Note: the PDK is modified. The flow below ran on IHP SG13G2 with a modified .lib file, in which the cells' delays, pin capacitances and power were randomly rescaled. The results are therefore not those of the original IHP SG13G2. The other PDK files (.lef, .gds, wire RC) are unchanged.

**src/rtl/mdu_iter_pkg.sv**
```systemverilog
`default_nettype none
// +----------------------------------------------------------------------------+
// | Module : mdu_iter_pkg                                                      |
// | Brief  : Op codes, FSM state encodings and iteration count for mdu_iter.   |
// | Rev    : 1.0  initial release                                              |
// +----------------------------------------------------------------------------+
package mdu_iter_pkg;

    typedef logic [1:0] mdu_op_t;

    localparam mdu_op_t c_OP_MULT  = 2'd0;
    localparam mdu_op_t c_OP_MULTU = 2'd1;
    localparam mdu_op_t c_OP_DIV   = 2'd2;
    localparam mdu_op_t c_OP_DIVU  = 2'd3;

    localparam logic [1:0] c_ST_IDLE = 2'd0;
    localparam logic [1:0] c_ST_CALC = 2'd1;
    localparam logic [1:0] c_ST_FIX  = 2'd2;
    localparam logic [1:0] c_ST_DONE = 2'd3;

    localparam int c_ITERS = 32;

    // Bit 0 clear marks the signed variants (MULT, DIV); bit 1 set marks divides.
    function automatic logic op_is_signed(input mdu_op_t op);
        return ~op[0];
    endfunction

endpackage
`default_nettype wire

```
**src/rtl/mdu_iter_if.sv**
```systemverilog
`default_nettype none
// +----------------------------------------------------------------------------+
// | Module : mdu_iter_if                                                       |
// | Brief  : Core <-> multiply/divide unit request, MTHI/MTLO and HI/LO bus.   |
// | Rev    : 1.0  initial release                                              |
// +----------------------------------------------------------------------------+
interface mdu_iter_if #(
    parameter int WIDTH = 32
);
    logic             start;
    logic [1:0]       op;
    logic [WIDTH-1:0] a;
    logic [WIDTH-1:0] b;
    logic             hi_we;
    logic             lo_we;
    logic [WIDTH-1:0] wdata;
    logic             busy;
    logic             done;
    logic             div0;
    logic [WIDTH-1:0] hi;
    logic [WIDTH-1:0] lo;

    modport master (
        output start, op, a, b, hi_we, lo_we, wdata,
        input  busy, done, div0, hi, lo
    );

    modport slave (
        input  start, op, a, b, hi_we, lo_we, wdata,
        output busy, done, div0, hi, lo
    );
endinterface
`default_nettype wire

```
**src/rtl/mdu_iter_step.sv**
```systemverilog
`default_nettype none
// +----------------------------------------------------------------------------+
// | Module : mdu_step                                                          |
// | Brief  : Combinational add/sub step shared by multiply and divide paths.   |
// | Rev    : 1.0  initial release                                              |
// +----------------------------------------------------------------------------+
module mdu_step #(
    parameter int WIDTH = 33
) (
    input  wire logic [WIDTH-1:0] i_x,
    input  wire logic [WIDTH-1:0] i_y,
    input  wire logic             i_sub,
    output logic      [WIDTH-1:0] o_sum,
    output logic                  o_borrow
);
    logic [WIDTH:0] w_full;

    // Subtract as x + ~y + 1; a missing carry out means y > x.
    assign w_full   = {1'b0, i_x} + {1'b0, (i_sub ? ~i_y : i_y)} + {{WIDTH{1'b0}}, i_sub};
    assign o_sum    = w_full[WIDTH-1:0];
    assign o_borrow = i_sub & ~w_full[WIDTH];
endmodule
`default_nettype wire

```
**src/rtl/mdu_iter.sv**
```systemverilog
`default_nettype none
// +----------------------------------------------------------------------------+
// | Module : mdu_iter                                                          |
// | Brief  : Iterative MULT/MULTU/DIV/DIVU unit with HI/LO registers.          |
// |          Divider present only when MDU_DIV_EN is defined.                  |
// | Rev    : 1.0  initial release                                              |
// +----------------------------------------------------------------------------+
module mdu_iter
    import mdu_iter_pkg::*;
#(
    parameter int WIDTH = 32
) (
    input  wire logic   clk,
    input  wire logic   rst_n,
    mdu_iter_if.slave   bus
);
    localparam int               c_CNT_W = $clog2(c_ITERS);
    localparam logic [c_CNT_W-1:0] c_LAST  = c_CNT_W'(c_ITERS - 1);

    logic [1:0]         r_state;
    logic [c_CNT_W-1:0] r_cnt;
    mdu_op_t            r_op;
    logic               r_sign_q;
    logic [2*WIDTH-1:0] r_acc;
    logic [WIDTH-1:0]   r_opb;
    logic [WIDTH-1:0]   r_hi;
    logic [WIDTH-1:0]   r_lo;
    logic               r_busy;
    logic               r_done;
    logic               r_div0;

    logic               w_signed_in;
    logic [WIDTH-1:0]   w_a_mag;
    logic [WIDTH-1:0]   w_b_mag;
    logic               w_skip;
    logic               w_div0;
    logic [WIDTH:0]     w_x;
    logic [WIDTH:0]     w_y;
    logic               w_sub;
    logic [WIDTH:0]     w_sum;
    logic               w_borrow;
    logic [2*WIDTH-1:0] w_acc_next;
    logic [WIDTH-1:0]   w_hi_fix;
    logic [WIDTH-1:0]   w_lo_fix;

    assign w_signed_in = op_is_signed(bus.op);
    assign w_a_mag     = (w_signed_in && bus.a[WIDTH-1]) ? (~bus.a + 1'b1) : bus.a;
    assign w_b_mag     = (w_signed_in && bus.b[WIDTH-1]) ? (~bus.b + 1'b1) : bus.b;

    mdu_step #(.WIDTH(WIDTH + 1)) u_step (
        .i_x      (w_x),
        .i_y      (w_y),
        .i_sub    (w_sub),
        .o_sum    (w_sum),
        .o_borrow (w_borrow)
    );

`ifdef MDU_DIV_EN
    logic r_sign_r;

    assign w_skip = bus.op[1] && (bus.b == '0);
    assign w_div0 = w_skip;
    // Divide: partial remainder with next dividend bit vs divisor; multiply: hi half + gated multiplicand.
    assign w_x    = r_op[1] ? r_acc[2*WIDTH-1:WIDTH-1] : {1'b0, r_acc[2*WIDTH-1:WIDTH]};
    assign w_y    = {1'b0, ((r_op[1] || r_acc[0]) ? r_opb : '0)};
    assign w_sub  = r_op[1];

    always_comb begin
        w_acc_next = {w_sum, r_acc[WIDTH-1:1]};
        w_hi_fix   = r_acc[2*WIDTH-1:WIDTH];
        w_lo_fix   = r_acc[WIDTH-1:0];
        if (r_op[1]) begin
            w_acc_next = w_borrow ? {r_acc[2*WIDTH-2:0], 1'b0}
                                  : {w_sum[WIDTH-1:0], r_acc[WIDTH-2:0], 1'b1};
            if (op_is_signed(r_op) && r_sign_q) w_lo_fix = ~r_acc[WIDTH-1:0] + 1'b1;
            if (op_is_signed(r_op) && r_sign_r) w_hi_fix = ~r_acc[2*WIDTH-1:WIDTH] + 1'b1;
        end else if (op_is_signed(r_op) && r_sign_q) begin
            {w_hi_fix, w_lo_fix} = ~r_acc + 1'b1;
        end
    end

    always_ff @(posedge clk or negedge rst_n) begin
        if (!rst_n)                                   r_sign_r <= 1'b0;
        else if (r_state == c_ST_IDLE && bus.start)   r_sign_r <= bus.a[WIDTH-1];
    end
`else
    logic w_unused;

    // Without the divider every divide request completes immediately and untouched.
    assign w_skip   = bus.op[1];
    assign w_div0   = 1'b0;
    assign w_x      = {1'b0, r_acc[2*WIDTH-1:WIDTH]};
    assign w_y      = {1'b0, (r_acc[0] ? r_opb : '0)};
    assign w_sub    = 1'b0;
    assign w_unused = &{1'b0, w_borrow, r_op[1]};

    always_comb begin
        w_acc_next = {w_sum, r_acc[WIDTH-1:1]};
        {w_hi_fix, w_lo_fix} = r_acc;
        if (op_is_signed(r_op) && r_sign_q) {w_hi_fix, w_lo_fix} = ~r_acc + 1'b1;
    end
`endif

    always_ff @(posedge clk or negedge rst_n) begin
        if (!rst_n) begin
            r_state  <= c_ST_IDLE;
            r_cnt    <= '0;
            r_op     <= c_OP_MULT;
            r_sign_q <= 1'b0;
            r_acc    <= '0;
            r_opb    <= '0;
            r_hi     <= '0;
            r_lo     <= '0;
            r_busy   <= 1'b0;
            r_done   <= 1'b0;
            r_div0   <= 1'b0;
        end else begin
            r_done <= 1'b0;
            r_div0 <= 1'b0;
            case (r_state)
                c_ST_IDLE: begin
                    if (bus.start) begin
                        r_op     <= bus.op;
                        r_sign_q <= bus.a[WIDTH-1] ^ bus.b[WIDTH-1];
                        r_cnt    <= '0;
                        r_acc    <= {{WIDTH{1'b0}}, w_a_mag};
                        r_opb    <= w_b_mag;
                        r_busy   <= 1'b1;
                        if (w_skip) begin
                            r_state <= c_ST_DONE;
                            r_done  <= 1'b1;
                            r_div0  <= w_div0;
                        end else begin
                            r_state <= c_ST_CALC;
                        end
                    end else begin
                        if (bus.hi_we) r_hi <= bus.wdata;
                        if (bus.lo_we) r_lo <= bus.wdata;
                    end
                end
                c_ST_CALC: begin
                    r_acc <= w_acc_next;
                    r_cnt <= r_cnt + 1'b1;
                    if (r_cnt == c_LAST) r_state <= c_ST_FIX;
                end
                c_ST_FIX: begin
                    r_hi    <= w_hi_fix;
                    r_lo    <= w_lo_fix;
                    r_done  <= 1'b1;
                    r_state <= c_ST_DONE;
                end
                default: begin
                    r_busy  <= 1'b0;
                    r_state <= c_ST_IDLE;
                end
            endcase
        end
    end

    assign bus.busy = r_busy;
    assign bus.done = r_done;
    assign bus.div0 = r_div0;
    assign bus.hi   = r_hi;
    assign bus.lo   = r_lo;
endmodule
`default_nettype wire

```
**src/flat_wrapper.sv**
```systemverilog
// flat-port wrapper written by rule: the top's interface ports become plain ports
module mdu_iter_flat import mdu_iter_pkg::*;
#(
    parameter int WIDTH = 32
)
  (clk, rst_n, bus_start, bus_op, bus_a, bus_b, bus_hi_we, bus_lo_we, bus_wdata, bus_busy, bus_done, bus_div0, bus_hi, bus_lo);
  mdu_iter_if #(.WIDTH(WIDTH)) bus_i ();
  input  wire logic clk;
  input  wire logic rst_n;
  input wire logic [$bits(bus_i.start)-1:0] bus_start;
  input wire logic [$bits(bus_i.op)-1:0] bus_op;
  input wire logic [$bits(bus_i.a)-1:0] bus_a;
  input wire logic [$bits(bus_i.b)-1:0] bus_b;
  input wire logic [$bits(bus_i.hi_we)-1:0] bus_hi_we;
  input wire logic [$bits(bus_i.lo_we)-1:0] bus_lo_we;
  input wire logic [$bits(bus_i.wdata)-1:0] bus_wdata;
  output wire logic [$bits(bus_i.busy)-1:0] bus_busy;
  output wire logic [$bits(bus_i.done)-1:0] bus_done;
  output wire logic [$bits(bus_i.div0)-1:0] bus_div0;
  output wire logic [$bits(bus_i.hi)-1:0] bus_hi;
  output wire logic [$bits(bus_i.lo)-1:0] bus_lo;
  assign bus_i.start = bus_start;
  assign bus_i.op = bus_op;
  assign bus_i.a = bus_a;
  assign bus_i.b = bus_b;
  assign bus_i.hi_we = bus_hi_we;
  assign bus_i.lo_we = bus_lo_we;
  assign bus_i.wdata = bus_wdata;
  assign bus_busy = bus_i.busy;
  assign bus_done = bus_i.done;
  assign bus_div0 = bus_i.div0;
  assign bus_hi = bus_i.hi;
  assign bus_lo = bus_i.lo;
  mdu_iter #(.WIDTH(WIDTH)) u_core (.clk(clk), .rst_n(rst_n), .bus(bus_i));
endmodule
```
**config.mk**
```make
export PLATFORM = ihp-sg13g2
export DESIGN_NAME = mdu_iter_flat
export DESIGN_NICKNAME = d
export VERILOG_FILES = /design/src/rtl/mdu_iter_pkg.sv /design/src/rtl/mdu_iter_if.sv /design/src/rtl/mdu_iter_step.sv /design/src/rtl/mdu_iter.sv /design/src/flat_wrapper.sv
export SDC_FILE = /design/constraint.sdc
export NUM_CORES = 1
export LEC_CHECK = 0
export BUFFER_PORTS_ARGS = -buffer_cell sg13g2_buf_2
export CAP_MARGIN = 30
export CORE_MARGIN = 20
export CORE_UTILIZATION = 39
export DETAILED_ROUTE_END_ITERATION = 10
export GPL_ROUTABILITY_DRIVEN = 0
export LIB_FILES = /design/modified/sg13g2_stdcell_typ_1p20V_25C.lib
export SYNTH_ARGS = -nofsm -noshare
export SYNTH_HDL_FRONTEND = slang
export SYNTH_SLANG_ARGS = --single-unit
```
**constraint.sdc**
```tcl
create_clock -name clk -period 8.2 [get_ports clk]
set_input_delay 1.64 -clock clk [delete_from_list [all_inputs] [get_ports clk]]
set_output_delay 1.64 -clock clk [all_outputs]
set_load 0.01 [all_outputs]
```
**ihp-sg13g2_excerpts/config.mk**
```make
# Excerpt of ihp-sg13g2/config.mk
# A value set with ?= is a default, which the design's own settings replace.
export DONT_USE_CELLS += \
sg13g2_lgcp_1 \
sg13g2_sighold \
sg13g2_slgcp_1 \
sg13g2_dfrbp_2
export CORE_MARGIN ?= 17.5
export PLACE_DENSITY ?= 0.65
export MIN_ROUTING_LAYER    ?= Metal2
export MAX_ROUTING_LAYER    ?= Metal5
```
**ihp-sg13g2_excerpts/tech.lef**
```lef
# Excerpt of ihp-sg13g2/lef/sg13g2_tech.lef
LAYER Metal2
  TYPE ROUTING ;
  DIRECTION VERTICAL ;
  PITCH 0.48 ;
  WIDTH 0.20 ;
END Metal2
LAYER Metal3
  TYPE ROUTING ;
  DIRECTION HORIZONTAL ;
  PITCH 0.42 ;
  WIDTH 0.20 ;
END Metal3
LAYER Metal4
  TYPE ROUTING ;
  DIRECTION VERTICAL ;
  PITCH 0.48 ;
  WIDTH 0.20 ;
END Metal4
LAYER Metal5
  TYPE ROUTING ;
  DIRECTION HORIZONTAL ;
  PITCH 0.42 ;
  WIDTH 0.20 ;
END Metal5
# Excerpt of ihp-sg13g2/lef/sg13g2_stdcell.lef
SITE CoreSite
  CLASS CORE ;
  SIZE 0.48 BY 3.78 ;
END CoreSite
```
**ihp-sg13g2_excerpts/setRC.tcl**
```tcl
# Excerpt of ihp-sg13g2/setRC.tcl
# Resistance in kohm and capacitance in pF, per um of wire. Final timing uses extracted values instead.
set_layer_rc -layer Metal2 -resistance 2.53519E-03 -capacitance 1.69121E-04
set_layer_rc -layer Metal3 -resistance 1.54329E-03 -capacitance 1.82832E-04
set_layer_rc -layer Metal4 -resistance 6.31424E-04 -capacitance 1.66454E-04
set_layer_rc -layer Metal5 -resistance 6.84051E-04 -capacitance 8.57431E-05
set_wire_rc -signal -resistance 2.07259E-03 -capacitance 1.73072E-04
set_wire_rc -clock -resistance 2.48603E-03 -capacitance 1.44812E-04
```
**ihp-sg13g2_excerpts/modified/cells.lib**
```liberty
/* Modified .lib (not the original IHP SG13G2 values) */
/* An excerpt, not the whole library; the values are the modified ones that the flow read. It holds,
   for a selection of cell families, the type with the most instances after synthesis (run 1). It
   also covers part of the worst setup path after synthesis (run 1). Some of that path's arcs have
   their delay table, with only the index points near the path's slews and loads. Where several
   tables fit an arc's edges, the slowest sets its delay; tables that set no delay on this path are
   left out. Further tables are examples, with their first few index points only. Everything else is
   left out. */
/* /design/modified/sg13g2_stdcell_typ_1p20V_25C.lib (modified) */
library (sg13g2_stdcell_typ_1p20V_25C) {
  delay_model : table_lookup;
  capacitive_load_unit (1,pf);
  leakage_power_unit : "1pW";
  time_unit : "1ns";
  voltage_unit : "1V";
  nom_voltage : 1.2;
  power_lut_template (POWER_7x7ds1) {
    variable_1 : input_transition_time;
    variable_2 : total_output_net_capacitance;
  }
  lu_table_template (TIMING_DELAY_7x7ds1) {
    variable_1 : input_net_transition;
    variable_2 : total_output_net_capacitance;
  }
  power_lut_template (passive_POWER_7x1ds1) {
    variable_1 : input_transition_time;
  }
  cell (sg13g2_a21oi_1) {
    area : 9.072;
    cell_leakage_power : 184.308;
    pin (Y) {
      direction : "output";
      function : "!((A1*A2)+B1)";
      timing () {
        related_pin : "A1";
        timing_sense : negative_unate;
        timing_type : combinational;
        cell_rise (TIMING_DELAY_7x7ds1) {
          index_1 ("0.0186, 0.0966, 0.174");
          index_2 ("0.001, 0.0234");
          values ( \
            "0.0572304, 0.218018", \
            "0.0886303, 0.257618", \
            "0.105819, 0.290911" \
          );
        }
      }
    }
    pin (A1) {
      direction : "input";
      capacitance : 0.00316462;
    }
    pin (A2) {
      direction : "input";
      capacitance : 0.00320196;
    }
    pin (B1) {
      direction : "input";
      capacitance : 0.0030222;
    }
  }
  cell (sg13g2_and2_1) {
    area : 9.072;
    cell_leakage_power : 166.508;
    pin (X) {
      direction : "output";
      function : "(A*B)";
      timing () {
        related_pin : "A";
        timing_sense : positive_unate;
        timing_type : combinational;
        cell_rise (TIMING_DELAY_7x7ds1) {
          index_1 ("0.0186, 0.0966, 0.174");
          index_2 ("0.001, 0.0234, 0.039");
          values ( \
            "0.110054, 0.224236, 0.296783", \
            "0.163489, 0.279287, 0.351708", \
            "0.198554, 0.315724, 0.38852" \
          );
        }
      }
    }
    pin (A) {
      direction : "input";
      capacitance : 0.00287309;
    }
    pin (B) {
      direction : "input";
      capacitance : 0.00286582;
    }
  }
  cell (sg13g2_buf_1) {
    area : 7.2576;
    cell_leakage_power : 220.634;
    pin (X) {
      direction : "output";
      function : "A";
      timing () {
        related_pin : "A";
        timing_sense : positive_unate;
        timing_type : combinational;
        cell_fall (TIMING_DELAY_7x7ds1) {
          index_1 ("0.0966, 0.174");
          index_2 ("0.001, 0.0234");
          values ( \
            "0.0965939, 0.160614", \
            "0.119126, 0.184714" \
          );
        }
      }
    }
    pin (A) {
      direction : "input";
      capacitance : 0.00310084;
    }
  }
  cell (sg13g2_dfrbpq_1) {
    area : 48.9888;
    cell_leakage_power : 561.568;
    pin (Q) {
      direction : "output";
      function : "IQ";
      timing () {
        related_pin : "CLK";
        timing_sense : non_unate;
        timing_type : rising_edge;
        cell_rise (TIMING_DELAY_7x7ds1) {
          index_1 ("0.0186, 0.0966");
          index_2 ("0.001, 0.0234");
          values ( \
            "0.19539, 0.276945", \
            "0.242354, 0.324627" \
          );
        }
      }
    }
    pin (CLK) {
      direction : "input";
      capacitance : 0.00332362;
      internal_power () {
        rise_power (passive_POWER_7x1ds1) {
          index_1 ("0.0186, 0.0966");
          values ( \
            "0.0144713, 0.0139653" \
          );
        }
      }
    }
    pin (D) {
      direction : "input";
      capacitance : 0.00170354;
    }
    pin (RESET_B) {
      direction : "input";
      capacitance : 0.00610399;
    }
    ff (IQ,IQN) {
      clear : "RESET_B'";
      clocked_on : "CLK";
      next_state : "D";
    }
  }
  cell (sg13g2_inv_1) {
    area : 5.4432;
    cell_leakage_power : 83.7943;
    pin (Y) {
      direction : "output";
      function : "!(A)";
      timing () {
        related_pin : "A";
        timing_sense : negative_unate;
        timing_type : combinational;
        cell_rise (TIMING_DELAY_7x7ds1) {
          index_1 ("0.0186, 0.0966, 0.174");
          index_2 ("0.001, 0.0234");
          values ( \
            "0.0232381, 0.0959335", \
            "0.0450117, 0.143938", \
            "0.055889, 0.181964" \
          );
        }
      }
    }
    pin (A) {
      direction : "input";
      capacitance : 0.00430117;
    }
  }
  cell (sg13g2_mux2_1) {
    area : 18.144;
    cell_leakage_power : 561.653;
    pin (X) {
      direction : "output";
      function : "(!S*A0)+(S*A1)";
      timing () {
        related_pin : "A0";
        timing_sense : positive_unate;
        timing_type : combinational;
        cell_rise (TIMING_DELAY_7x7ds1) {
          index_1 ("0.0186, 0.0966, 0.174");
          index_2 ("0.001, 0.0234");
          values ( \
            "0.0987584, 0.187037", \
            "0.143152, 0.231846", \
            "0.173361, 0.263172" \
          );
        }
      }
    }
    pin (A0) {
      direction : "input";
      capacitance : 0.00280836;
    }
    pin (A1) {
      direction : "input";
      capacitance : 0.00291346;
    }
    pin (S) {
      direction : "input";
      capacitance : 0.00510081;
    }
  }
  cell (sg13g2_nand2_1) {
    area : 7.2576;
    cell_leakage_power : 93.4324;
    pin (Y) {
      direction : "output";
      function : "!(A*B)";
    }
    pin (A) {
      direction : "input";
      capacitance : 0.00291479;
    }
    pin (B) {
      direction : "input";
      capacitance : 0.0030079;
    }
  }
  cell (sg13g2_nand3_1) {
    area : 9.072;
    pin (Y) {
      direction : "output";
      function : "!(A*B*C)";
      timing () {
        related_pin : "C";
        timing_sense : negative_unate;
        timing_type : combinational;
        cell_fall (TIMING_DELAY_7x7ds1) {
          index_1 ("0.174, 0.3294, 0.6408");
          index_2 ("0.001, 0.0234");
          values ( \
            "0.163818, 0.4103", \
            "0.202128, 0.484504", \
            "0.252116, 0.607407" \
          );
        }
      }
    }
    pin (A) {
      direction : "input";
      capacitance : 0.00290857;
    }
    pin (B) {
      direction : "input";
      capacitance : 0.00303958;
    }
    pin (C) {
      direction : "input";
      capacitance : 0.00300896;
    }
  }
  cell (sg13g2_nor2_1) {
    area : 7.2576;
    cell_leakage_power : 199.846;
    pin (Y) {
      direction : "output";
      function : "!(A+B)";
    }
    pin (A) {
      direction : "input";
      capacitance : 0.0044698;
    }
    pin (B) {
      direction : "input";
      capacitance : 0.00429102;
    }
  }
  cell (sg13g2_nor3_1) {
    area : 9.072;
    pin (Y) {
      direction : "output";
      function : "!(A+B+C)";
      timing () {
        related_pin : "C";
        timing_sense : negative_unate;
        timing_type : combinational;
        cell_rise (TIMING_DELAY_7x7ds1) {
          index_1 ("0.0966, 0.174, 0.3294");
          index_2 ("0.001, 0.0234");
          values ( \
            "0.121491, 0.433686", \
            "0.146525, 0.479783", \
            "0.181534, 0.570701" \
          );
        }
      }
    }
    pin (A) {
      direction : "input";
      capacitance : 0.00442614;
    }
    pin (B) {
      direction : "input";
      capacitance : 0.00444272;
    }
    pin (C) {
      direction : "input";
      capacitance : 0.00426118;
    }
  }
  cell (sg13g2_o21ai_1) {
    area : 9.072;
    cell_leakage_power : 296.338;
    pin (Y) {
      direction : "output";
      function : "!((A1+A2)*B1)";
      timing () {
        related_pin : "A2";
        timing_sense : negative_unate;
        timing_type : combinational;
        cell_rise (TIMING_DELAY_7x7ds1) {
          index_1 ("0.0186, 0.0966, 0.174");
          index_2 ("0.001, 0.0234");
          values ( \
            "0.0883105, 0.32671", \
            "0.132725, 0.380508", \
            "0.163898, 0.43306" \
          );
        }
      }
      internal_power () {
        related_pin : "B1";
        rise_power (POWER_7x7ds1) {
          index_1 ("0.0186, 0.0966, 0.174");
          index_2 ("0.001, 0.0234, 0.039");
          values ( \
            "0.00170888, 0.00222709, 0.0022194", \
            "0.00155412, 0.00198893, 0.00202825", \
            "0.00170374, 0.00184296, 0.00198055" \
          );
        }
      }
    }
    pin (A1) {
      direction : "input";
      capacitance : 0.00505732;
    }
    pin (A2) {
      direction : "input";
      capacitance : 0.0050109;
    }
    pin (B1) {
      direction : "input";
      capacitance : 0.00481445;
    }
  }
  cell (sg13g2_or2_1) {
    area : 9.072;
    cell_leakage_power : 155.108;
    pin (X) {
      direction : "output";
      function : "(A+B)";
    }
    pin (A) {
      direction : "input";
      capacitance : 0.00249344;
    }
    pin (B) {
      direction : "input";
      capacitance : 0.00232009;
    }
  }
  cell (sg13g2_or4_1) {
    area : 14.5152;
    pin (X) {
      direction : "output";
      function : "(A+B+C+D)";
      timing () {
        related_pin : "A";
        timing_sense : positive_unate;
        timing_type : combinational;
        cell_fall (TIMING_DELAY_7x7ds1) {
          index_1 ("0.0186, 0.0966");
          index_2 ("0.001, 0.0234");
          values ( \
            "0.182598, 0.267826", \
            "0.20826, 0.293467" \
          );
        }
      }
    }
    pin (A) {
      direction : "input";
      capacitance : 0.00261373;
    }
    pin (B) {
      direction : "input";
      capacitance : 0.00252212;
    }
    pin (C) {
      direction : "input";
      capacitance : 0.00248903;
    }
    pin (D) {
      direction : "input";
      capacitance : 0.00240611;
    }
  }
  cell (sg13g2_tielo) {
    area : 7.2576;
    cell_leakage_power : 90.8214;
    pin (L_LO) {
      direction : "output";
      function : "0";
    }
  }
  cell (sg13g2_xnor2_1) {
    area : 14.5152;
    cell_leakage_power : 366.162;
    pin (Y) {
      direction : "output";
      function : "!(A^B)";
      timing () {
        related_pin : "B";
        timing_sense : positive_unate;
        timing_type : combinational;
        when : "A";
        cell_fall (TIMING_DELAY_7x7ds1) {
          index_1 ("0.0186, 0.0966, 0.174");
          index_2 ("0.001, 0.0234");
          values ( \
            "0.102155, 0.23173", \
            "0.14762, 0.280622", \
            "0.177142, 0.311787" \
          );
        }
      }
      internal_power () {
        related_pin : "B";
        rise_power (POWER_7x7ds1) {
          index_1 ("0.0186, 0.0966");
          index_2 ("0.001, 0.0234, 0.039");
          values ( \
            "0.0124093, 0.0123577, 0.0120762", \
            "0.0118833, 0.0121292, 0.0120694" \
          );
        }
      }
    }
    pin (A) {
      direction : "input";
      capacitance : 0.00843268;
    }
    pin (B) {
      direction : "input";
      capacitance : 0.00763247;
    }
  }
}
```
# results with the modified .lib
Yosys cells after proc, flatten, opt, wreduce, memory -nomap -nowiden
Cells that the tools add are included.

Add/subtract/negate cells: 5. Eq/ne operators: 8. Multiplexer cells: 24. Bitwise gates (word level): 7. Reduce and logical (&&, ||, !) cells: 13.

Operators with widths (number): $mux W32 (9); $pmux W32 S2 (2); $pmux W64 S2 (1); $add A32 B1 Y32 const B (2); $add A64 B1 Y64 const B (1); $mux W64 (1); $not A32 Y32 (2); $not A64 Y64 (1); $add A32 B32 Y33 (1); $pmux W5 S2 (1); $ne A2 B2 Y1 const B (4); $reduce_and A2 Y1 (4); $mux W2 (3); $pmux W2 S3 (1); $reduce_and A3 Y1 (2); $add A5 B1 Y5 const B (1); $eq A5 B5 Y1 const B (1); $mux W5 (1); $pmux W1 S2 (2); $reduce_bool A2 Y1 (2); $logic_and A1 B1 Y1 (3); $mux W1 (3); $not A1 Y1 (3); $eq A2 B1 Y1 const B (1); 5 further kinds (5).

Register bits: 171. Input port bits: 103. Output and inout port bits: 67. Word-level logic and storage cells: 67.

Logic depth before layout (Yosys ltp)
Gate-level depths: netlist (run 1).

Word-level depth: 5. Depth in mapped cells: 18. Depth with buffers taken out: 13.

By module
A second synthesis (run 1) with hierarchy kept.

Cell total of the unflattened synthesis: 1915. Area, all modules: 25308.4 µm².

Modules (own cells, without submodules): mdu_iter (instances 1, cells an instance 1246, area an instance 18656.1 µm², sequential area each 8377.1 µm²); mdu_step (instances 1, cells an instance 669, area an instance 6652.3 µm², sequential area each 0.0 µm²).

Worst setup path after synthesis (run 1)
Ideal clock, no wire load.

Kind: in2reg. Start: in bus_a[1]. End: reg u_core.r_acc[30]. Library setup time: 0.180 ns. Arrival: 5.323 ns. Data required time: 8.020 ns. Setup slack: 2.697 ns. Stages on the path: 16. Buffers on the path: 3. Cell sequence: or4_1 -> nor4_1 -> nand3b_1 -> buf_1 -> nor4_2 -> nand4_1 -> buf_1 -> nor4_1 -> nand3_1 -> buf_1 -> nor3_1 -> nand3_1 -> nor3_1 -> nor2_1 -> xnor2_1 -> o21ai_1.

Word-level cells in the longest chain between the ends: 5.

Ends and longest elaborated chain: from (decl) (RTL line flat_wrapper.sv:12) `input wire logic [$bits(bus_i.a)-1:0] bus_a;`; $not A32 Y32 (RTL line mdu_iter.sv:47) `assign w_a_mag = (w_signed_in && bus.a[WIDTH-1]) ? (~bus.a + 1'b1) : bus.a;`; $add A32 B1 Y32 (RTL line mdu_iter.sv:47); $mux W32 (RTL line mdu_iter.sv:47); $mux W64 (RTL line mdu_iter.sv:122) `if (bus.start) begin`; $pmux W64 S2 (RTL line mdu_iter.sv:120) `case (r_state)`; to (signal assigned) (RTL line mdu_iter.sv:126) `r_acc <= {{WIDTH{1'b0}}, w_a_mag};`; to (signal assigned) (RTL line mdu_iter.sv:142) `r_acc <= w_acc_next;`; to (decl) (RTL line mdu_iter.sv:24) `logic [2*WIDTH-1:0] r_acc;`.

Every way passes these cells. The select of a mux whose other input is x is not followed. A chain may end at the register's enable or synchronous reset.

Final worst setup path (run 1)
Same ends and word-level chain as after synthesis.

Cells and area after synthesis (run 1), for the excerpt's cell types
Instances and area: o21ai_1 (number 201, area 1823.5 µm²); nand2_1 (number 181, area 1313.6 µm²); dfrbpq_1 (number 171, area 8377.1 µm²); buf_1 (number 129, area 936.2 µm²); nor2_1 (number 128, area 929.0 µm²); a21oi_1 (number 114, area 1034.2 µm²); xnor2_1 (number 110, area 1596.7 µm²); inv_1 (number 94, area 511.7 µm²); nor3_1 (number 45, area 408.2 µm²); mux2_1 (number 34, area 616.9 µm²); nand3_1 (number 23, area 208.7 µm²); or2_1 (number 21, area 190.5 µm²); and2_1 (number 17, area 154.2 µm²); or4_1 (number 8, area 116.1 µm²); tielo (number 1, area 7.3 µm²); types not in the excerpt (19) (number 321, area 3883.1 µm²); all cells (number 1598, area 22106.9 µm²).

Slew, load and delay along the worst setup path after synthesis (run 1)
Ideal clock, no wire load.

Kind: in2reg. Input arrival: 1.6400 ns.

Arc by arc: or4_1 (arc A to X, edge in and out fall to fall, input slew 0.0000 ns, load capacitance 0.0114 pF, cell delay 0.2161 ns, arrival at the output 1.8561 ns); nor4_1 (arc C to Y, edge in and out fall to rise, input slew 0.0675 ns, load capacitance 0.0107 pF, cell delay 0.3479 ns, arrival at the output 2.2040 ns); nand3b_1 (arc B to Y, edge in and out rise to fall, input slew 0.3645 ns, load capacitance 0.0031 pF, cell delay 0.2344 ns, arrival at the output 2.4384 ns); buf_1 (arc A to X, edge in and out fall to fall, input slew 0.1576 ns, load capacitance 0.0196 pF, cell delay 0.1686 ns, arrival at the output 2.6070 ns); nor4_2 (arc D to Y, edge in and out fall to rise, input slew 0.0802 ns, load capacitance 0.0169 pF, cell delay 0.2712 ns, arrival at the output 2.8782 ns); nand4_1 (arc C to Y, edge in and out rise to fall, input slew 0.3115 ns, load capacitance 0.0031 pF, cell delay 0.2712 ns, arrival at the output 3.1494 ns); buf_1 (arc A to X, edge in and out fall to fall, input slew 0.1636 ns, load capacitance 0.0158 pF, cell delay 0.1592 ns, arrival at the output 3.3086 ns); nor4_1 (arc D to Y, edge in and out fall to rise, input slew 0.0684 ns, load capacitance 0.0108 pF, cell delay 0.3119 ns, arrival at the output 3.6204 ns); nand3_1 (arc C to Y, edge in and out rise to fall, input slew 0.3678 ns, load capacitance 0.0031 pF, cell delay 0.2351 ns, arrival at the output 3.8555 ns); buf_1 (arc A to X, edge in and out fall to fall, input slew 0.1364 ns, load capacitance 0.0170 pF, cell delay 0.1544 ns, arrival at the output 4.0100 ns); nor3_1 (arc B to Y, edge in and out fall to rise, input slew 0.0714 ns, load capacitance 0.0108 pF, cell delay 0.2683 ns, arrival at the output 4.2782 ns); nand3_1 (arc C to Y, edge in and out rise to fall, input slew 0.2653 ns, load capacitance 0.0118 pF, cell delay 0.3147 ns, arrival at the output 4.5930 ns); nor3_1 (arc C to Y, edge in and out fall to rise, input slew 0.2276 ns, load capacitance 0.0076 pF, cell delay 0.2625 ns, arrival at the output 4.8555 ns); nor2_1 (arc A to Y, edge in and out rise to fall, input slew 0.2448 ns, load capacitance 0.0076 pF, cell delay 0.1631 ns, arrival at the output 5.0186 ns); xnor2_1 (arc B to Y, edge in and out fall to fall, input slew 0.1132 ns, load capacitance 0.0047 pF, cell delay 0.1762 ns, arrival at the output 5.1947 ns); o21ai_1 (arc A2 to Y, edge in and out fall to rise, input slew 0.0760 ns, load capacitance 0.0017 pF, cell delay 0.1285 ns, arrival at the output 5.3233 ns).

Arrival: 5.3233 ns. Data required time: 8.0204 ns. Setup slack: 2.6972 ns.

# results with the modified .lib
==> results.tsv, run 1 <==
stage	metric	value	unit
global_routing	grt_max_degree	17	
power_and_ir_drop	clockPowerShare	17.0	%
die	initial_core_util	39.7	%
die	ioPinCount	170	
yosys	syn_avg_cell_area	13.8	µm²
finish	fin_nets	1942	
timing	final.setup.tns	0	ns
timing	slew_headroom	64.7	%
yosys	ys_seq_elements	171	
critical_path	r2r_cells	12	
yosys	synth_flop_cell	dfrbpq_1	
timing	slew_violations	0	
drt	avgRoutedWirePerCell	29.2	µm
clocking	clock_latency	0.51	ns
timing	rsz0062_at_grt	no	
clocking	clk_pin_slew	0.03	ns
power_and_ir_drop	internal-power	3.59	mW
min_path	whs_endpoint	u_core.bus.lo[27]	
min_path	hold_start	u_core.bus.lo[27]	
run	cap_violations	0	
drt	first_pass_iters	5	
finish	drive_gt1_share	12.8	%
clocking	cts.sinks	171	
placement	port_buffers	168	
clocking	cts_tree	built	
critical_path	cp-end-kind	flip-flop	
placement	placed_cells	1788	
critical_path	reg2reg_to	u_core.bus.hi[6]	
drt	vias	11989	
global_routing	grt_pass1_vias	12043	
die	core	0.0557	mm²
timing	skew	0.0299	ns
min_path	holdCritPathClass	flip-flop to flip-flop	
critical_path	critPathLaunchType	input pin	
clocking	cts_setup_buffers	0	
clocking	cts_buffers	49	
finish	syn_to_final_growth	14.7	%
status	status	finished with violations	
yosys	synth_largest_area_cell	dfrbpq_1	
global_routing	overflow	0	
critical_path	r2r_setup_slack	2.29	ns
clocking	cts_max_path_buffers	3	
die	die_area	0.0773	mm²
clocking	cts_hold_buf	0	
die	tap_cells	0	
drt	drcViolationCount	0	
timing	fmaxAchievable	155	MHz
critical_path	path_delay_family	simple AND/OR/NAND/NOR gates	
power_and_ir_drop	max-vdd-ir-drop	5.66	mV
drt	ant_nets	0	
critical_path	arrival	6.76	ns
placement	dp_hpwl	43.5	mm
power_and_ir_drop	powerDensity	212	mW/mm²
critical_path	crit_type	input pin to flip-flop	
yosys	synth_most_common_cell	o21ai_1	
finish	fin_cells	1848	
power_and_ir_drop	power	5.37	mW
critical_path	max_stage_delay	0.61	ns
yosys	synth_area_leaders	dfrbpq_1, o21ai_1, xnor2_1	
power_and_ir_drop	p_seq_share	47.4	%
yosys	syn-num-nets	1701	
yosys	synth_common_cells	o21ai_1, nand2_1, dfrbpq_1	
finish	antennaDiodeCount	0	
global_routing	antenna_found_initial	0	
timing	min_period	6.44	ns
timing	fanout_violations	1	
yosys	synth_top_area_share	37.9	%
timing	worst_pin_slew	0.884	ns
power_and_ir_drop	swShare	33.1	%
finish	fillerInstances	3423	
critical_path	crit_path_cell_trace	buf_2, or4_1, nor4_1, nand3b_1, nor4_2, nand4_1, nor4_1, nand3_1, nor3_1, nand3_1, nor3_1, nor2_1, xnor2_1, o21ai_1	
critical_path	critPathRequiredTime	8.52	ns
status	violations	max-fanout violations	
timing	finalHoldViolCount	0	
yosys	synthCells	1598	
yosys	synthesis.area	0.0221	mm²
clocking	cts_root_buf	buf_8	
power_and_ir_drop	combPwrFrac	35.6	%
die	rows	62	
global_routing	grt_first_pass_wirelength	82.5	mm
clocking	h-tree-depth	5	
power_and_ir_drop	p_switching	1.78	mW
yosys	synth_cell_types	34	
clocking	post_cts_resize_count	0	
drt	drt-total-wl	53.9	mm
critical_path	cp.buffers_inverters	1	
power_and_ir_drop	p_leak	3220	nW
yosys	ys.warnings.count	1	
die	die_y	278	µm
critical_path	crit_slowest_cell	nand3b_1	
drt	drt-vias-per-instance	6.49	
timing	setup_violations	0	
min_path	min_delay_path_depth	1	
yosys	yosysSeqAreaShare	37.9	%
drt	drt-initial-drc-count	677	
timing	period_share	78.5	%
critical_path	rr_startpoint	u_core.r_acc[0]	
critical_path	cp_max_fo	5	
die	die_x	278	µm
global_routing	grt_use_total	9.04	%
[kinds of logic (layout without fill, tap and decap cells)]
family / count (synthesis) / after routing / synth area share (%)
mux: 34 / 34 / 2.79
simple gates: 538 / 538 / 20.8
buf+inv: 232 / 482 / 7.06
xor+xnor: 169 / 169 / 11.1
other cells: 1 / 1 / 0.0328
flops: 171 / 171 / 37.9
compound gates: 453 / 453 / 20.3
[state kept, by name (all words and copies together), names as in the netlist]
signal,count
u_core.r_cnt,5
u_core.bus.lo,32
u_core.r_sign_q,1
u_core.r_opb,32
u_core.bus.done,1
u_core.bus.hi,32
u_core.r_op,1
u_core.bus.busy,1
u_core.r_acc,64
u_core.r_state,2
[worst reg2reg max path, stage delays in order (launching register included)]
cell and delay [ns]:
dfrbpq_1 0.33, nor4_2 0.36, nand4_1 0.50, nor4_2 0.47
nand4_1 0.68, nor4_2 0.63, nand2_1 0.45, nor2b_2 0.39
nand2_1 0.64, nor3_1 0.61, a21oi_1 0.26, xnor2_1 0.21
a221oi_1 0.18
[through the flow]
stage                     util (%)  hold slack, ns  worst slack (ns)  instance area (µm²)
final                         45.5           0.405              1.76                25400
after global routing          45.5           0.425              1.32                25400
after CTS                     45.5           0.407              1.90                25400
after detailed placement      42.6           0.396              1.32                23700
after global placement        42.6           0.387              1.41                23700
after floorplan                  -           0.381              2.70                22100
[layout by cell type (no fill, tap or decap), types with 34 or more instances in the layout]
master      n
buf_2     179
inv_1      94
xnor2_1   110
a22oi_1    89
buf_1     160
dfrbpq_1  171
xor2_1     59
nand2_1   181
nor3_1     45
a21oi_1   114
o21ai_1   201
mux2_1     34
nor2_1    128
[routing by layer]
metal	up-vias	wire, µm	share of wire, %	global-route usage [%]
Metal5	-	0	0	0
Metal4	0	2080	3.9	0.139
Metal3	342	24100	45	14.7
Metal2	5547	27700	51	22.1
Metal1	6100	-	-	-
[cell type report]
class                           count  area, µm²  area share [%]
Tie cell                            1       7.26          0.0286
Clock buffer                       60       1600            6.33
Sequential cell                   171       8380            33.0
Inverter                           94        512            2.02
Multi-Input combinational cell   1194      12200            48.0
Timing Repair Buffer              328       2690            10.6
[worst max path at each step]
stage | end | slack (ns) | cells after the start | start
6_report | u_core.r_acc[30] | 1.76 | 14 | bus_a[1]
4_1_cts | u_core.r_acc[30] | 1.90 | 14 | bus_a[1]
5_1_grt | u_core.r_acc[30] | 1.32 | 14 | bus_a[1]
2_1_floorplan | u_core.r_acc[30] | 2.70 | 16 | bus_a[1]
3_3_place_gp | u_core.r_acc[30] | 1.41 | 14 | bus_a[1]
3_5_place_dp | u_core.r_acc[30] | 1.32 | 14 | bus_a[1]
[power by group through the flow]
stage	registers (mW)	logic (mW)	clock network (mW)
finish	2.55	1.91	0.911
global route	2.59	2.11	0.957
CTS	2.55	1.91	0.915
detailed placement	2.56	1.90	0
global placement	2.55	1.86	0
floorplan	2.42	1.48	0
Power figures use the tool's default switching activity.
==> run 2, diff against run 1 <==
clock period = 5.3 ns   (was 8.2 ns; I/O delays follow)
# results with the modified .lib
==> run 2 against run 1 <==
The flow still finishes with violations (max-fanout violations). Global-route usage hardly changed. Count of clock-buffer cells in the layout stayed put. Via count is 0.88% higher. Total power is 55% higher. Clock skew is 0.018 ns lower. Worst setup slack worse by 1.3 ns. Wire length is 0.13% lower. Non-clock buffer count is 17 higher. Die area stayed put. Clock power is 54% higher. Largest power group unchanged. Highest routed layer unchanged.
==> results.tsv, run 2 (synthesis results as in run 1) <==
stage	metric	value	unit
drt	avgRoutedWirePerCell	28.9	µm
global_routing	grt_pass1_vias	12099	
global_routing	grt_first_pass_wirelength	82.4	mm
clocking	cts_tree	built	
die	core	0.0557	mm²
power_and_ir_drop	combPwrFrac	35.7	%
finish	fin_nets	1959	
finish	post-route-util	45.8	%
power_and_ir_drop	internal-power	5.55	mW
drt	wl_metal3	24.3	mm
die	ioPinCount	170	
finish	final_area	0.0255	mm²
clocking	clk_pin_slew	0.04	ns
finish	largest_register_ffs	64	
finish	drive_gt1_share	12.8	%
timing	skew	0.0117	ns
critical_path	reg2reg_to	u_core.bus.hi[5]	
clocking	cts_hold_buf	0	
placement	dp_hpwl	43.8	mm
clocking	cts_root_buf	buf_8	
drt	ant_nets	0	
timing	rsz0062_at_grt	no	
clocking	cts_buffers	49	
placement	dpl_worst_slack	-0.187	ns
die	tap_cells	0	
drt	dr.max_layer_used	Metal4	
critical_path	critPathLaunchType	input pin	
die	die_y	278	µm
critical_path	cp-startpoint	bus_b[1]	
power_and_ir_drop	max-vdd-ir-drop	20.7	mV
placement	place_area	0.0239	mm²
finish	final_cell_mix	o21ai_1, nand2_1, buf_2, buf_1, dfrbpq_1	
power_and_ir_drop	swShare	33.2	%
timing	hold_slack	0.412	ns
die	rows	62	
placement	port_buffers	168	
drt	drt-initial-drc-count	746	
drt	drt-total-wl	53.9	mm
global_routing	grt_max_degree	17	
power_and_ir_drop	clockPowerShare	16.8	%
timing	setup_violations	0	
finish	syn_to_final_growth	15.2	%
run	cap_violations	0	
min_path	whs_endpoint	u_core.bus.lo[27]	
drt	drcViolationCount	0	
power_and_ir_drop	power	8.32	mW
drt	routed-wl-metal4	1.94	mm
placement	placed_cells	1804	
critical_path	r2r_cells	15	
finish	fin_cells	1865	
finish	antennaDiodeCount	0	
power_and_ir_drop	p_leak	3210	nW
status	violations	max-fanout violations	
status	status	finished with violations	
critical_path	r2r_setup_slack	0.57	ns
clocking	h-tree-depth	5	
timing	final.setup.tns	0	ns
finish	largest_register	u_core.r_acc	
timing	slew_headroom	61.6	%
critical_path	critPathRequiredTime	5.62	ns
critical_path	rr_startpoint	u_core.r_acc[1]	
global_routing	overflow	0	
die	die_area	0.0773	mm²
global_routing	antenna_found_initial	0	
critical_path	arrival	5.13	ns
critical_path	cp-end-kind	flip-flop	
timing	worst_pin_slew	0.962	ns
critical_path	crit_type	input pin to flip-flop	
clocking	cts_setup_buffers	0	
min_path	min_delay_path_depth	1	
drt	vias	12094	
finish	final_common_cell	o21ai_1	
power_and_ir_drop	p_switching	2.76	mW
critical_path	cp_max_fo	4	
timing	slew_violations	0	
die	initial_core_util	39.7	%
clocking	cts_max_path_buffers	3	
drt	drt-vias-per-instance	6.48	
finish	fillerInstances	3432	
power_and_ir_drop	powerDensity	327	mW/mm²
global_routing	grt_use_total	9.04	%
clocking	post_cts_resize_count	0	
min_path	holdCritPathClass	flip-flop to flip-flop	
drt	first_pass_iters	5	
timing	min_period	4.81	ns
timing	finalHoldViolCount	0	
drt	drt-metal2-wl	27.6	mm
timing	period_share	90.8	%
min_path	hold_start	u_core.bus.lo[27]	
clocking	clock_latency	0.49	ns
timing	finalWorstSetupSlack	0.486	ns
timing	fanout_violations	1	
clocking	cts.sinks	171	
power_and_ir_drop	p_seq_share	47.4	%
die	die_x	278	µm
timing	fmaxAchievable	208	MHz
[run 2: cell count changes in the layout (fill, tap and decap cells not counted), sizes merged]
cell | before | now
buf | 388 | 405
[run 2: area by class of cell]
type / instances / area (µm²) / share of cell area [%]
clock buffers: 60 / 1600 / 6.30
inverters: 94 / 512 / 2.01
multi-input cells: 1194 / 12200 / 47.7
flip-flops and latches: 171 / 8380 / 32.9
tie cells: 1 / 7.26 / 0.0285
repair buffers: 345 / 2810 / 11.0
[run 2: how the worst max path moves through the flow]
stage                         to  slack (ns)  cells after the start
2_1_floorplan   u_core.r_acc[30]        0.38                     16
3_3_place_gp    u_core.r_opb[31]       -0.11                     15
3_5_place_dp    u_core.r_opb[31]       -0.19                     15
4_1_cts         u_core.r_opb[31]        0.34                     15
5_1_grt        u_core.bus.hi[30]        0.09                     13
6_report        u_core.r_opb[31]        0.49                     16
[run 2: power groups by stage]
stage	clock (mW)	sequential [mW]	combinational (mW)
after floorplan	0	3.74	2.29
after global placement	0	3.95	2.89
after detailed placement	0	3.96	2.94
after CTS	1.41	3.95	2.96
after global routing	1.47	4.01	3.27
final	1.40	3.95	2.97
[run 2: per-layer routing]
layer	vias up	global-route usage, %
Metal5	-	0
Metal4	0	0.0669
Metal3	344	14.7
Metal2	5600	22.2
Metal1	6150	-
[run 2: worst max-delay path: stages]
cell	delay, ns
buf_2	0.10
nor4_1	0.46
and4_1	0.48
and4_1	0.37
nand4_1	0.27
buf_1	0.16
nor4_1	0.31
nand2b_1	0.19
buf_2	0.14
nor4_1	0.33
nand2b_1	0.25
or4_1	0.24
nor3_1	0.22
nor2b_1	0.26
o21ai_1	0.13
o21ai_1	0.15
==> run 3, diff against run 2 <==
CORE_ASPECT_RATIO = 1.25   (was default)
SETUP_SLACK_MARGIN = 0.1   (was default)
clock period = 5 ns   (was 5.3 ns; I/O delays follow)
# results with the modified .lib
==> run 3 against run 2 <==
Critical path depth shrank 1. Critical endpoint is now u_core.bus.hi[30]. Global-route usage decreased by 0.12 points. Total power grew 5.5%. Flip-flop and latch count unchanged. Sequential power rose by 5%. Count of clock-buffer cells in the layout stayed put. Combinational power up 6%. First-iteration DRC count decreased by 15%. The flow still finishes with violations (max-fanout violations). Sequential share of layout area down 0.16 points. Register-to-register slack worse by 0.27 ns. Cell count grew 0.75%. Utilization up 0.41 points.
==> results.tsv, run 3 (synthesis results as in run 1) <==
stage	metric	value	unit
clocking	cts_root_buf	buf_8	
finish	largest_register	u_core.r_acc	
critical_path	arrival	5.00	ns
drt	drt-vias-per-instance	6.47	
clocking	clock_latency	0.50	ns
power_and_ir_drop	clockPowerShare	16.9	%
finish	final_cell_mix	o21ai_1, buf_1, buf_2, nand2_1, dfrbpq_1	
status	status	finished with violations	
clocking	cts_tree	built	
power_and_ir_drop	powerDensity	343	mW/mm²
timing	period_share	93.9	%
drt	drt-initial-drc-count	635	
power_and_ir_drop	swShare	32.9	%
clocking	clk_pin_slew	0.04	ns
timing	setup_violations	0	
die	initial_core_util	39.9	%
power_and_ir_drop	p_seq_share	47.3	%
drt	first_pass_iters	5	
power_and_ir_drop	p_leak	3160	nW
run	cap_violations	0	
min_path	holdCritPathClass	flip-flop to flip-flop	
critical_path	cp_max_fo	6	
die	die_y	306	µm
global_routing	antenna_found_initial	0	
drt	drt-total-wl	53.5	mm
finish	fillerInstances	3426	
die	rows	69	
clocking	cts_buffers	49	
critical_path	rr_startpoint	u_core.r_acc[1]	
placement	port_buffers	168	
drt	vias	12154	
die	die_x	253	µm
critical_path	reg2reg_to	u_core.bus.hi[30]	
global_routing	grt_use_total	8.92	%
critical_path	critPathRequiredTime	5.31	ns
timing	worst_pin_slew	1.06	ns
timing	fmaxAchievable	213	MHz
global_routing	grt_max_degree	17	
min_path	hold_start	u_core.bus.lo[31]	
drt	drcViolationCount	0	
min_path	whs_endpoint	u_core.bus.lo[31]	
finish	post-route-util	46.2	%
timing	fanout_violations	1	
global_routing	grt_pass1_vias	11918	
placement	place_area	0.0240	mm²
die	core	0.0555	mm²
power_and_ir_drop	combPwrFrac	35.8	%
power_and_ir_drop	max-vdd-ir-drop	9.39	mV
power_and_ir_drop	p_switching	2.88	mW
die	tap_cells	0	
timing	min_period	4.70	ns
clocking	cts.sinks	171	
clocking	cts_max_path_buffers	3	
drt	ant_nets	0	
finish	final_area	0.0256	mm²
critical_path	r2r_setup_slack	0.30	ns
critical_path	cp-end-kind	flip-flop	
global_routing	overflow	0	
drt	avgRoutedWirePerCell	28.5	µm
timing	slew_violations	0	
finish	largest_register_ffs	64	
finish	syn_to_final_growth	15.8	%
die	die_area	0.0775	mm²
critical_path	crit_type	flip-flop to flip-flop	
critical_path	critPathLaunchType	flip-flop	
finish	drive_gt1_share	12.9	%
finish	antennaDiodeCount	0	
die	ioPinCount	170	
timing	skew	0.0111	ns
min_path	min_delay_path_depth	1	
placement	dp_hpwl	43.3	mm
timing	rsz0062_at_grt	yes	
timing	slew_headroom	57.8	%
finish	fin_nets	1973	
clocking	h-tree-depth	5	
power_and_ir_drop	internal-power	5.89	mW
timing	finalHoldViolCount	0	
finish	final_common_cell	o21ai_1	
timing	final.setup.tns	0	ns
clocking	cts_hold_buf	0	
status	violations	max-fanout violations	
critical_path	r2r_cells	15	
global_routing	grt_first_pass_wirelength	81.2	mm
-- run 3: cell count changes in the layout (fill, tap and decap cells not counted), sizes merged --
| cell | previous run | this run |
|---|---|---|
| buf | 405 | 419 |
-- run 3: worst max path at each step --
stage	startpoint	to	slack (ns)	depth (start not counted)
finish	u_core.r_acc[1]	u_core.bus.hi[30]	0.30	15
detailed placement	bus_a[0]	u_core.r_acc[30]	-0.08	14
CTS	u_core.r_acc[1]	u_core.bus.hi[30]	0.24	14
floorplan	bus_a[1]	u_core.r_acc[30]	0.14	16
global route	u_core.r_acc[1]	u_core.bus.hi[30]	-0.07	15
global placement	bus_a[0]	u_core.r_acc[30]	-0.05	14
-- run 3: through the flow --
step | hold slack, ns | worst slack [ns] | power (mW) | instances
3_3_place_gp | 0.384 | -0.0543 | 7.22 | 1817
5_1_grt | 0.410 | -0.0655 | 9.22 | 1879
2_1_floorplan | 0.381 | 0.137 | 6.39 | 1598
3_5_place_dp | 0.388 | -0.0786 | 7.29 | 1817
6_report | 0.397 | 0.303 | 8.77 | 1879
4_1_cts | 0.400 | 0.237 | 8.78 | 1877
-- run 3: metal layers --
| metal | wire length, µm | global-route usage (%) | up-vias |
|---|---|---|---|
| Metal5 | 8 | 0 | - |
| Metal3 | 24600 | 14.6 | 355 |
| Metal1 | - | - | 6167 |
| Metal4 | 2050 | 0.107 | 4 |
| Metal2 | 26900 | 21.7 | 5628 |
-- run 3: critical path, cell delays in order (launching register included) --
cell and delay (ns):
dfrbpq_1 0.31, nor4_2 0.36, nand4_1 0.28, buf_2 0.18, nor4_2 0.22, nand4_1 0.34
buf_1 0.19, nor4_2 0.23, nand4_1 0.37, or3_1 0.29, nor4_2 0.26, and2_2 0.33
nand3_1 0.38, o21ai_1 0.34, xor2_1 0.25, o21ai_1 0.19
-- run 3: power by group through the flow --
stage / sequential, mW / clock (mW) / combinational [mW]
after floorplan: 3.96 / 0 / 2.43
after global placement: 4.16 / 0 / 3.06
after detailed placement: 4.17 / 0 / 3.11
after CTS: 4.15 / 1.50 / 3.13
after global routing: 4.22 / 1.56 / 3.44
final: 4.15 / 1.49 / 3.14
-- run 3: what timing repair did --
item                       CTS  global route
setup buffers                0             2
gates resized for setup      0             2
setup endpoints to repair    0            11
-- run 3: layout make-up --
type	instances	area, µm²	area share (%)
flip-flops and latches	171	8380	32.7
multi-input cells	1194	12200	47.6
clock buffers	60	1600	6.26
tie cells	1	7.26	0.0283
inverters	94	512	2.00
repair buffers	359	2920	11.4
